<file path="src/rtl/hci_core_wrr_scheduler_pkg.sv">
// Shared types and defaults for the hci_core weighted round-robin scheduler.
package hci_package;
  localparam int HCI_WRR_WEIGHT_W       = 4;
  localparam int HCI_WRR_STARVE_DEFAULT = 16;
  typedef logic [HCI_WRR_WEIGHT_W-1:0] wrr_weight_t;
endpackage

</file>
<file path="src/rtl/hci_core_wrr_id_fifo.sv">
// In-order queue of issuing-requester IDs; head is visible combinationally.
// Push is ignored when full and pop is ignored when empty.
module hci_core_wrr_id_fifo #(
  parameter int  W     = 2,
  parameter int  DEPTH = 4,
  localparam int AW    = $clog2(DEPTH)
) (
  input  logic         clk,
  input  logic         rst,
  input  logic         clear,
  input  logic         push,
  input  logic [W-1:0] push_data,
  input  logic         pop,
  output logic [W-1:0] head,
  output logic         full,
  output logic         empty
);
  localparam logic [AW:0] FULL_CNT = DEPTH[AW:0];

  logic [W-1:0]  mem [DEPTH];
  logic [AW-1:0] wr_ptr, rd_ptr;
  logic [AW:0]   count;
  logic          do_push, do_pop;

  assign do_push = push && !full;
  assign do_pop  = pop && !empty;
  assign full    = (count == FULL_CNT);
  assign empty   = (count == '0);
  assign head    = mem[rd_ptr];

  always_ff @(posedge clk or posedge rst) begin
    if (rst) begin
      wr_ptr <= '0;
      rd_ptr <= '0;
      count  <= '0;
    end else if (clear) begin
      wr_ptr <= '0;
      rd_ptr <= '0;
      count  <= '0;
    end else begin
      if (do_push) wr_ptr <= wr_ptr + 1'b1;
      if (do_pop)  rd_ptr <= rd_ptr + 1'b1;
      if (do_push != do_pop) count <= do_push ? count + 1'b1 : count - 1'b1;
    end
  end

  // Storage needs no reset: an entry is only read after it has been written.
  always_ff @(posedge clk) begin
    if (do_push) mem[wr_ptr] <= push_data;
  end
endmodule

</file>
<file path="src/rtl/hci_core_wrr_scheduler.sv">
// Weighted round-robin owner of one hci_core channel: zero-latency grant, per-owner burst budget,
// starvation preemption, responses steered back in issue order; new requests stall while the ID queue is full.
module hci_core_wrr_scheduler
  import hci_package::*;
#(
  parameter int  NB_REQ       = 4,
  parameter int  WEIGHT_W     = HCI_WRR_WEIGHT_W,
  parameter int  MAX_OUTST    = 4,
  parameter int  STARVE_LIMIT = HCI_WRR_STARVE_DEFAULT,
  localparam int IDW          = $clog2(NB_REQ)
) (
  input  logic                       clk_i,
  input  logic                       rst_i,
  input  logic                       clear_i,
  input  logic [NB_REQ*WEIGHT_W-1:0] cfg_weight_i,
  input  logic [NB_REQ-1:0]          req_i,
  output logic [NB_REQ-1:0]          gnt_o,
  output logic [IDW-1:0]             sel_o,
  output logic                       out_req_o,
  input  logic                       out_gnt_i,
  input  logic                       out_r_valid_i,
  output logic [NB_REQ-1:0]          r_valid_o,
  output logic                       busy_o,
  output logic                       err_o
);
  localparam int WAITW = $clog2(STARVE_LIMIT + 1);

  logic [IDW-1:0]      owner_q;
  logic [WEIGHT_W-1:0] budget_q;
  logic [WAITW-1:0]    wait_q [NB_REQ];
  logic                err_q;
  logic [IDW-1:0]      winner, head;
  logic [WEIGHT_W-1:0] weight, reload;
  logic                found, full, empty, hs, pop;
  int                  cand;

  assign out_req_o = (|req_i) && !full;
  assign hs        = out_req_o && out_gnt_i;
  assign pop       = out_r_valid_i && !empty;
  assign sel_o     = winner;
  assign busy_o    = !empty;
  assign err_o     = err_q;
  assign gnt_o     = hs  ? (NB_REQ'(1) << winner) : '0;
  assign r_valid_o = pop ? (NB_REQ'(1) << head)   : '0;

  // Priority: starved requester, then current owner with budget left, then rotate past owner.
  always_comb begin
    winner = owner_q;
    found  = 1'b0;
    cand   = 0;
    for (int k = 0; k < NB_REQ; k++) begin
      if (!found && req_i[k] && (wait_q[k] >= WAITW'(STARVE_LIMIT))) begin
        winner = IDW'(k);
        found  = 1'b1;
      end
    end
    if (!found && req_i[owner_q] && (budget_q != '0)) found = 1'b1;
    for (int i = 1; i <= NB_REQ; i++) begin
      cand = (int'(owner_q) + i) % NB_REQ;
      if (!found && req_i[IDW'(cand)]) begin
        winner = IDW'(cand);
        found  = 1'b1;
      end
    end
  end

  // A zero weight still grants one beat, so the reload never underflows.
  assign weight = cfg_weight_i[int'(winner)*WEIGHT_W +: WEIGHT_W];
  assign reload = (weight == '0) ? '0 : weight - 1'b1;

  always_ff @(posedge clk_i or posedge rst_i) begin
    if (rst_i) begin
      owner_q  <= '0;
      budget_q <= '0;
      err_q    <= 1'b0;
      for (int k = 0; k < NB_REQ; k++) wait_q[k] <= '0;
    end else if (clear_i) begin
      owner_q  <= '0;
      budget_q <= '0;
      err_q    <= 1'b0;
      for (int k = 0; k < NB_REQ; k++) wait_q[k] <= '0;
    end else begin
      if (out_r_valid_i && empty) err_q <= 1'b1;
      if (hs) begin
        if ((winner == owner_q) && (budget_q != '0)) begin
          budget_q <= budget_q - 1'b1;
        end else begin
          owner_q  <= winner;
          budget_q <= reload;
        end
      end
      for (int k = 0; k < NB_REQ; k++) begin
        if (!req_i[k] || (hs && (winner == IDW'(k)))) wait_q[k] <= '0;
        else if (wait_q[k] < WAITW'(STARVE_LIMIT))    wait_q[k] <= wait_q[k] + 1'b1;
      end
    end
  end

  hci_core_wrr_id_fifo #(
    .W     (IDW),
    .DEPTH (MAX_OUTST)
  ) u_id_fifo (
    .clk       (clk_i),
    .rst       (rst_i),
    .clear     (clear_i),
    .push      (hs),
    .push_data (winner),
    .pop       (pop),
    .head      (head),
    .full      (full),
    .empty     (empty)
  );
endmodule

</file>
<file path="config.mk">
export PLATFORM = ihp-sg13g2
export DESIGN_NAME = hci_core_wrr_scheduler
export DESIGN_NICKNAME = d
export VERILOG_FILES = /design/src/rtl/hci_core_wrr_scheduler_pkg.sv /design/src/rtl/hci_core_wrr_id_fifo.sv /design/src/rtl/hci_core_wrr_scheduler.sv
export SDC_FILE = /design/constraint.sdc
export NUM_CORES = 1
export LEC_CHECK = 0
export BUFFER_PORTS_ARGS = -buffer_cell sg13g2_buf_4
export CAP_MARGIN = 20
export CELL_PAD_IN_SITES_DETAIL_PLACEMENT = 1
export CELL_PAD_IN_SITES_GLOBAL_PLACEMENT = 2
export CORE_MARGIN = 20
export CORE_UTILIZATION = 39
export DETAILED_ROUTE_END_ITERATION = 12
export GPL_TIMING_DRIVEN = 0
export PLACE_DENSITY = 0.91
export SYNTH_ARGS = -nofsm -noshare
export SYNTH_HDL_FRONTEND = slang
export SYNTH_HIERARCHICAL = 1
export SYNTH_SLANG_ARGS = --single-unit
</file>
<file path="constraint.sdc">
create_clock -name clk_i -period 2.61 [get_ports clk_i]
set_input_delay 0.261 -clock clk_i [delete_from_list [all_inputs] [get_ports clk_i]]
set_output_delay 0.261 -clock clk_i [all_outputs]
set_load 0.05 [all_outputs]
</file>
==> results.yml, run 1 <==
outcome:
  status: "completed"
grt:
  use_metal2_pct: 16.2
  antenna_found_initial: 0
  grt_max_degree: 9
  gr-usage-metal3_pct: 9.69
  grt_pass1_vias: 2452
  busiest_layer: "Metal2"
  grt_pass1_wl_um: 16000
  gr-total-overflow: 0
  grt_usage_pct: 6.31
  metal4_usage_pct: 0.143
cells_and_area:
  fin_util_pct: 48.8
  fin_nets: 390
  layout_commonest_cell: "buf_4"
  area_growth_syn_to_layout_pct: 19.0
  finalNonFillerCells: 369
  final_cell_mix: "47 x buf_4, 42 x dfrbpq_1, 38 x nor2_1"
  antenna_cells: 0
  stdcell_area_um2: 5730
  layout-drive-gt1-share_pct: 16.8
clocking:
  h-tree-depth: 3
  clockRootBuffer: "buf_4"
  cts_tree: "built"
  clk_pin_slew_worst_paths_ps: 50
  clock_latency_ps: 230
  cts_max_path_buffers: 2
  cts_sinks: 42
  numCtsBuffers: 9
  cts-hold-fix-buffers: 0
routing:
  ant_nets: 0
  dr.pass1.iters: 4
  wl_per_cell_um: 27.1
  drc_errors: 0
  drtIter0Drc: 99
  post_drt_via_cell_ratio: 6.09
  vias: 2249
  drt-total-wl_um: 10000
floorplanning:
  rows: 28
  ios: 38
  initial_core_util_pct: 41.0
  dieArea_um2: 22800
  die_h_um: 151
  core_area_um2: 11700
  die_x_um: 151
  taps: 0
logic_synthesis:
  synth_top_area_share_pct: 42.7
  synth-compound-area-share_pct: 10.0
  yosysTopAreaCell: "dfrbpq_1"
  synth_area_um2: 4810
  synthDistinctLibCells: 34
  synth_ff_type: "dfrbpq_1"
  synthCells: 291
  synth_simple_gate_area_share_pct: 24.3
  yosysSeqAreaShare_pct: 42.7
  synth.area.top_cells: "dfrbpq_1 43%, mux4_1 7.1%, nor2_1 5.7%, mux2_1 3.4%, xnor2_1 3.3%"
  synth_mux_area_share_pct: 10.5
  synth_area_per_cell_um2: 16.5
  synth_comb_area_leader: "simple AND/OR/NAND/NOR gates"
  yosys_warnings: 4
  synth_xor_area_share_pct: 6.03
  synth_seq_cells: 42
worst_setup_path:
  ff2ff_path_depth: 12
  critPathMaxStageDelay_ps: 290
  crit_chain: "or4_1 > a221oi_1 > and4_1 > nand2_1 > o21ai_1 > buf_4 > buf_1 > buf_8 > nand2_1 > nor2_1 > buf_4"
  cp-start-kind: "flop"
  worstPathArrival_ps: 2180
  critical_path_required_ps: 2350
  crit_type: "reg -> out"
  crit_slowest_cell: "or4_1"
  crit_fanout: 8
  end_kind: "output pin"
place:
  io_buffers: 36
  place_inst: 353
  dpl.hpwl_um: 7980
  place_congestion: 0.502
  dpl-instance-area_um2: 5520
timing:
  slew_violations: 0
  tns_ps: 0
  max_freq_mhz: 410
  rsz0062_at_grt: "false"
  slew_headroom_pct: 88.5
  finalCriticalPeriod_ps: 2440
  skew_ps: 5.05
  drv_fanout: 0
  setup_viol: 0
  finalCritPeriodShare_pct: 93.5
  hold_violations: 0
  tightest_slew_ps: 287
min_path:
  holdPathStages: 3
  min_path_type: "in -> reg"
power_and_ir_drop:
  power_density_nw_per_um2: 404
  peakVddDrop_uv: 3820
  leakage_nw: 375
job:
  maxCapViolCount: 0
-- stage by stage --
stage | total power, mW | hold WS [ps] | setup WS [ps]
6_report | 2.32 | 224 | 170
3_5_place_dp | 2.01 | 287 | 1.34
3_3_place_gp | 1.96 | 278 | 428
2_1_floorplan | 1.75 | 285 | 354
4_1_cts | 2.31 | 216 | 49.9
5_1_grt | 2.43 | 214 | 18.8
-- cells in the mapped netlist, types with 7 or more instances --
library cell / n
mux2_1: 9
xnor2_1: 11
and2_1: 8
nand3b_1: 7
mux4_1: 9
o21ai_1: 13
inv_1: 24
dfrbpq_1: 42
nand2_1: 18
nor2b_1: 13
nor3_1: 17
nor2_1: 38
xor2_1: 9
a21oi_1: 17
-- state kept, by name, indices dropped and copies added (netlist names) --
name              flops
u_id_fifo/rd_ptr      2
u_id_fifo/count       3
wait_q               20
u_id_fifo/wr_ptr      2
err_o                 1
u_id_fifo/mem         8
owner_q               2
budget_q              4
-- logic make-up (layout without fill, tap and decap cells) --
logic type,count (synthesis),count (layout)
buffers and inverters,34,105
multiplexers,18,18
XOR/XNOR,20,20
other,1,8
flip-flops,42,42
AO/OA/AOI/OAI,46,46
AND/OR/NAND/NOR,130,130
-- report_power, final --
group | internal, mW | switching, mW | total (mW)
sequential | 1.03 | 0.0598 | 1.09
clock | 0.134 | 0.152 | 0.286
combinational | 0.448 | 0.496 | 0.944
-- final cells by class --
class	instances	area (um^2)
repair buffers	56	684
multi-input cells	214	2460
flip-flops and latches	42	2060
fillers	792	6010
plain buffers	10	169
clock buffers	9	131
inverters	24	132
clock inverters	6	32.7
tie cells	8	58.1
-- timing repair --
item                                    4_1_cts  5_1_grt
endpoints found under the setup margin        4        5
cloned                                        0        0
resized for setup                             1        5
setup buffers                                 0        1
pin swaps                                     0        1
-- worst max-delay path: cells and delay by family (launching register included) --
family          cells  cell delay (ps)
buf+inv             4              620
compound gates      2              280
flops               1              230
simple gates        5              810
-- per-layer routing --
layer	vias up	wire length, um
Metal3	26	4200
Metal2	1028	5700
Metal1	1195	-
Metal4	0	117
Metal5	-	0
-- worst paths after layout --
kind                       slack [ps]                             end                     from
max                               170                        gnt_o[3]  budget_q[0]$_DFFE_PP0P_
min                               220               err_o$_DFFE_PP0P_            out_r_valid_i
max reg2reg                       220         budget_q[2]$_DFFE_PP0P_  budget_q[0]$_DFFE_PP0P_
min reg2reg                       300               err_o$_DFFE_PP0P_        err_o$_DFFE_PP0P_
max in group asynchronous        1560           wait_q[5]$_DFFE_PP0P_                    rst_i
min in group asynchronous         390  u_id_fifo/count[0]$_DFFE_PP0P_                    rst_i
(Power assumes the default switching activity.)
==> inputs of run 2 (changes only) <==
--- a/config.mk
+++ b/config.mk
@@ -10,11 +10,10 @@
 export CELL_PAD_IN_SITES_DETAIL_PLACEMENT = 1
 export CELL_PAD_IN_SITES_GLOBAL_PLACEMENT = 2
 export CORE_MARGIN = 20
-export CORE_UTILIZATION = 39
+export CORE_UTILIZATION = 38
 export DETAILED_ROUTE_END_ITERATION = 12
 export GPL_TIMING_DRIVEN = 0
-export PLACE_DENSITY = 0.91
+export PLACE_DENSITY = 0.9
 export SYNTH_ARGS = -nofsm -noshare
 export SYNTH_HDL_FRONTEND = slang
-export SYNTH_HIERARCHICAL = 1
 export SYNTH_SLANG_ARGS = --single-unit
==> results.yml, run 2 <==
routing:
  drc_errors: 0
  metal3WireLength_um: 4630
  dr.pass1.iters: 4
  wl_metal2_um: 5840
  wl_per_cell_um: 25.5
  wl_metal4_um: 54
  vias: 2521
  routed.top_layer: "Metal4"
  drt-total-wl_um: 10500
  ant_nets: 0
  post_drt_via_cell_ratio: 6.12
  drtIter0Drc: 105
place:
  dpl-instance-area_um2: 5730
  io_buffers: 33
  place_congestion: 0.498
  dpl.hpwl_um: 8400
grt:
  grt_max_degree: 9
  grt_pass1_vias: 2686
  grt_usage_pct: 6.13
  antenna_found_initial: 0
  gr-total-overflow: 0
  grt_pass1_wl_um: 16900
worst_setup_path:
  path_buf_inv: 5
  cpLargestDelayFamily: "buffers and inverters"
  worst-path-stages: 11
  crit_chain: "buf_16 > mux4_1 > nor2b_2 > nand2b_2 > o21ai_1 > and2_1 > buf_8 > buf_1 > inv_1 > nor2_1 > buf_4"
  worstPathArrival_ps: 2080
  rrSetupSlack_ps: 490
  end_kind: "output pin"
  crit_type: "reg -> out"
  worstSetupEndpoint: "gnt_o[2]"
  crit_slowest_cell: "dfrbpq_1"
  critPathMaxStageDelay_ps: 220
  rr_endpoint: "wait_q[15]$_DFFE_PP0P_"
  cp-start-kind: "flop"
  crit_start: "owner_q[0]$_DFFE_PP0P_"
  crit_fanout: 8
  r2r-start: "owner_q[0]$_DFFE_PP0P_"
  critical_path_required_ps: 2350
  ff2ff_path_depth: 11
cells_and_area:
  regMostFlops: "wait_q"
  reg.largest.list: "wait_q: 20 flops, u_id_fifo.mem: 8 flops, budget_q: 4 flops"
  layout-drive-gt1-share_pct: 14.3
  stdcell_area_um2: 5890
  fin_nets: 433
  antenna_cells: 0
  register_area_um2: 2060
  area_growth_syn_to_layout_pct: 16.2
  final_cell_mix: "46 x buf_4, 46 x nor2_1, 42 x dfrbpq_1"
  multi_input_area_um2: 2690
  nFillCells: 897
  largest_register_ffs: 20
logic_synthesis:
  synth_area_um2: 5070
  yosys_warnings: 1
  synth_seq_cells: 42
  synth_top_area_share_pct: 40.6
  yosysSeqAreaShare_pct: 40.6
  yosysTopAreaCell: "dfrbpq_1"
  yosysMostFrequentCell: "nor2_1"
  synth_ff_type: "dfrbpq_1"
  synth_common_cells: "46 x nor2_1, 42 x dfrbpq_1, 36 x o21ai_1"
  synth_area_per_cell_um2: 15.0
  synth.area.top_cells: "dfrbpq_1 41%, nor2_1 6.6%, o21ai_1 6.4%, a21oi_1 4.7%, nand2_1 4.4%"
  synthDistinctLibCells: 35
  synthCells: 339
timing:
  tightest_slew_ps: 380
  slew_headroom_pct: 84.8
  tns_ps: 0
  rsz0062_at_grt: "false"
  hold_violations: 0
  slew_violations: 0
  setup_viol: 0
  max_freq_mhz: 427
  finalCriticalPeriod_ps: 2340
  skew_ps: 6.82
  finalCritPeriodShare_pct: 89.8
  drv_fanout: 0
clocking:
  clk_pin_slew_worst_paths_ps: 50
  cts_sinks: 42
  cts_max_path_buffers: 2
  cts_setup_buffers: 0
  numCtsBuffers: 9
  cts_tree: "built"
  h-tree-depth: 3
  cts.repair.resized: 0
  clockRootBuffer: "buf_4"
  clock_latency_ps: 230
  cts-hold-fix-buffers: 0
floorplanning:
  ios: 38
  taps: 0
  die_x_um: 156
  dieArea_um2: 24200
  initial_core_util_pct: 40.2
  rows: 29
  die_h_um: 156
  core_area_um2: 12600
outcome:
  status: "completed"
power_and_ir_drop:
  switching_share_pct: 33.1
  clockPowerShare_pct: 12.1
  power.share.combinational_pct: 43.3
  p_total_mw: 2.40
  leakage_nw: 411
  p_seq_share_pct: 44.6
  peakVddDrop_uv: 5510
  p_int_mw: 1.60
  p_sw_mw: 0.793
  power_density_nw_per_um2: 407
min_path:
  min_path_type: "in -> reg"
job:
  maxCapViolCount: 0
## run 2: cell types whose count changed after synthesis, sizes merged, moves of 8 or more
cell	delta
a21oi	+8
inv	-9
nand2	+13
nor3	-8
o21ai	+23
## run 2: layout make-up
type	instances	share of cell area (%)
Buffer	16	4.03
Tie cell	8	0.985
Clock inverter	6	0.554
Multi-Input combinational cell	265	45.6
Inverter	15	1.39
Timing Repair Buffer	51	10.3
Sequential cell	42	34.9
Clock buffer	9	2.22
## run 2: worst min-delay path by stage
stage | from | endpoint | slack (ps) | cells after the start
finish | out_r_valid_i | err_o$_DFFE_PP0P_ | 220 | 3
global route | out_r_valid_i | err_o$_DFFE_PP0P_ | 230 | 3
CTS | out_r_valid_i | err_o$_DFFE_PP0P_ | 210 | 3
detailed placement | u_id_fifo.mem[3][0]$_DFFE_PP_ | u_id_fifo.mem[3][0]$_DFFE_PP_ | 280 | 2
global placement | u_id_fifo.mem[3][1]$_DFFE_PP_ | u_id_fifo.mem[3][1]$_DFFE_PP_ | 270 | 2
floorplan | u_id_fifo.mem[1][0]$_DFFE_PP_ | u_id_fifo.mem[1][0]$_DFFE_PP_ | 260 | 2
## run 2: metal layers
layer	track usage [%]	up-vias
Metal5	0	-
Metal4	0	0
Metal3	9.59	16
Metal2	15.7	1150
Metal1	-	1355
## run 2: through the flow
stage	hold WS [ps]	setup slack (ps)	cells	util [%]
final	219	266	412	46.7
after global routing	227	84.2	412	46.7
after CTS	214	206	412	46.7
after detailed placement	279	272	397	45.4
after global placement	273	661	379	44.4
after floorplan	262	600	346	-
## run 2: cells by family after synthesis
logic type             share of synthesized area (%)
flip-flops                                      40.6
AND/OR/NAND/NOR                                 28.8
buffers and inverters                           6.30
multiplexers                                    3.72
other                                          0.143
XOR/XNOR                                        5.15
AO/OA/AOI/OAI                                   15.3
## run 2: worst reg2reg max path, delay by kind of cell (launching register included)
kind | cells | stage delay, ps
compound gates | 2 | 500
buf+inv | 4 | 500
flops | 1 | 220
mux | 1 | 220
simple gates | 4 | 540
## run 2: power groups by stage
stage          Clock (mW)  Sequential [mW]  Combinational [mW]
2_1_floorplan           0             1.07               0.771
3_3_place_gp            0             1.08                1.00
3_5_place_dp            0             1.08                1.04
4_1_cts             0.300             1.07                1.05
5_1_grt             0.323             1.08                1.14
6_report            0.290             1.07                1.04
==> inputs of run 3 (changes only) <==
==> constraint.sdc (replaced) <==
create_clock -name clk_i -period 2.61 [get_ports clk_i]
set_input_delay 0.3915 -clock clk_i [delete_from_list [all_inputs] [get_ports clk_i]]
set_output_delay 0.3915 -clock clk_i [all_outputs]
set_load 0.05 [all_outputs]
==> results.yml, run 3 (same netlist as run 2, synthesis figures left out) <==
floorplanning:
  dieArea_um2: 24200
  ios: 38
  initial_core_util_pct: 40.2
  core_area_um2: 12600
  taps: 0
  die_h_um: 156
  die_x_um: 156
  rows: 29
place:
  io_buffers: 33
  place_congestion: 0.498
  dpl-instance-area_um2: 5730
  dpl.hpwl_um: 8400
  place_inst: 397
  dp_slack_ps: 42.6
grt:
  grt_pass1_vias: 2686
  grt_max_degree: 9
  grt_usage_pct: 6.13
  gr-total-overflow: 0
  grt_pass1_wl_um: 16900
  antenna_found_initial: 0
cells_and_area:
  fin_util_pct: 47.0
  final_cell_mix: "46 x buf_4, 46 x nor2_1, 42 x dfrbpq_1"
  area_growth_syn_to_layout_pct: 17.0
  antenna_cells: 0
  largest_register_ffs: 20
  reg.largest.list: "wait_q: 20 flops, u_id_fifo.mem: 8 flops, budget_q: 4 flops"
  regMostFlops: "wait_q"
  finalNonFillerCells: 415
  nFillCells: 897
  fin_nets: 436
  layout-drive-gt1-share_pct: 15.2
  stdcell_area_um2: 5930
timing:
  tns_ps: 0
  max_freq_mhz: 408
  hold_violations: 0
  slew_headroom_pct: 87.9
  finalCritPeriodShare_pct: 93.9
  rsz0062_at_grt: "false"
  setup_viol: 0
  setup_ws_ps: 160
  slew_violations: 0
  skew_ps: 7.25
  drv_fanout: 0
  holdWs_ps: 287
  finalCriticalPeriod_ps: 2450
  tightest_slew_ps: 304
routing:
  wl_per_cell_um: 25.5
  drtIter0Drc: 117
  dr.pass1.iters: 4
  vias: 2523
  drt-total-wl_um: 10600
  post_drt_via_cell_ratio: 6.08
  drc_errors: 0
  ant_nets: 0
clocking:
  cts_max_path_buffers: 2
  clk_pin_slew_worst_paths_ps: 40
  numCtsBuffers: 9
  cts-hold-fix-buffers: 0
  h-tree-depth: 3
  clock_latency_ps: 230
  cts_sinks: 42
  clockRootBuffer: "buf_4"
  cts_tree: "built"
worst_setup_path:
  worstPathArrival_ps: 2060
  crit_fanout: 8
  critical_path_required_ps: 2220
  end_kind: "output pin"
  cp-start-kind: "primary input"
  crit_type: "in -> out"
outcome:
  status: "completed"
min_path:
  min_path_type: "reg -> reg"
job:
  maxCapViolCount: 0
power_and_ir_drop:
  p_total_mw: 2.41
  leakage_nw: 409
  power_density_nw_per_um2: 407
  peakVddDrop_uv: 5540
## run 3: area by class of cell
cell class	instances	area, um^2	share of cell area, %
multi-input cells	265	2700	45.5
flip-flops and latches	42	2060	34.7
repair buffers	54	633	10.7
plain buffers	16	238	4.01
clock buffers	9	131	2.20
inverters	15	81.6	1.38
tie cells	8	58.1	0.979
clock inverters	6	32.7	0.551
## run 3: per-layer routing
layer | track usage, % | vias to the layer above | wire [um]
Metal2 | 15.7 | 1144 | 5950
Metal1 | - | 1364 | -
Metal5 | 0 | - | 0
Metal3 | 9.59 | 15 | 4620
Metal4 | 0 | 0 | 32
## run 3: power by group
| part | switching (mW) | internal (mW) | total (mW) |
|---|---|---|---|
| Combinational | 0.593 | 0.458 | 1.05 |
| Clock | 0.158 | 0.134 | 0.292 |
| Sequential | 0.0529 | 1.02 | 1.07 |
| Total | 0.804 | 1.61 | 2.41 |
## run 3: final timing paths
check / startpoint / to / slack [ps] / cells after the start
worst min-delay path: u_id_fifo.mem[2][0]$_DFFE_PP_ / u_id_fifo.mem[2][0]$_DFFE_PP_ / 290 / 2
worst max-delay path: req_i[0] / gnt_o[3] / 160 / 15
worst min register to register: u_id_fifo.mem[2][0]$_DFFE_PP_ / u_id_fifo.mem[2][0]$_DFFE_PP_ / 290 / 2
worst max register to register: owner_q[0]$_DFFE_PP0P_ / wait_q[15]$_DFFE_PP0P_ / 540 / 12
max in group asynchronous: rst_i / wait_q[7]$_DFFE_PP0P_ / 1670 / 4
min in group asynchronous: rst_i / wait_q[14]$_DFFE_PP0P_ / 620 / 3
## run 3: critical path, cell delays in order
cell	delay [ps]
buf_4	70
buf_4	90
buf_1	170
a22oi_1	110
buf_2	110
and2_1	80
a21o_1	110
a221oi_1	80
buf_2	160
buf_8	100
buf_1	190
inv_1	120
nand2_2	110
nor2_1	50
buf_4	120
## run 3: what timing repair did
action                                  4_1_cts  5_1_grt
gates resized for setup                       0        3
setup buffers                                 0        3
endpoints found under the setup margin        0        4
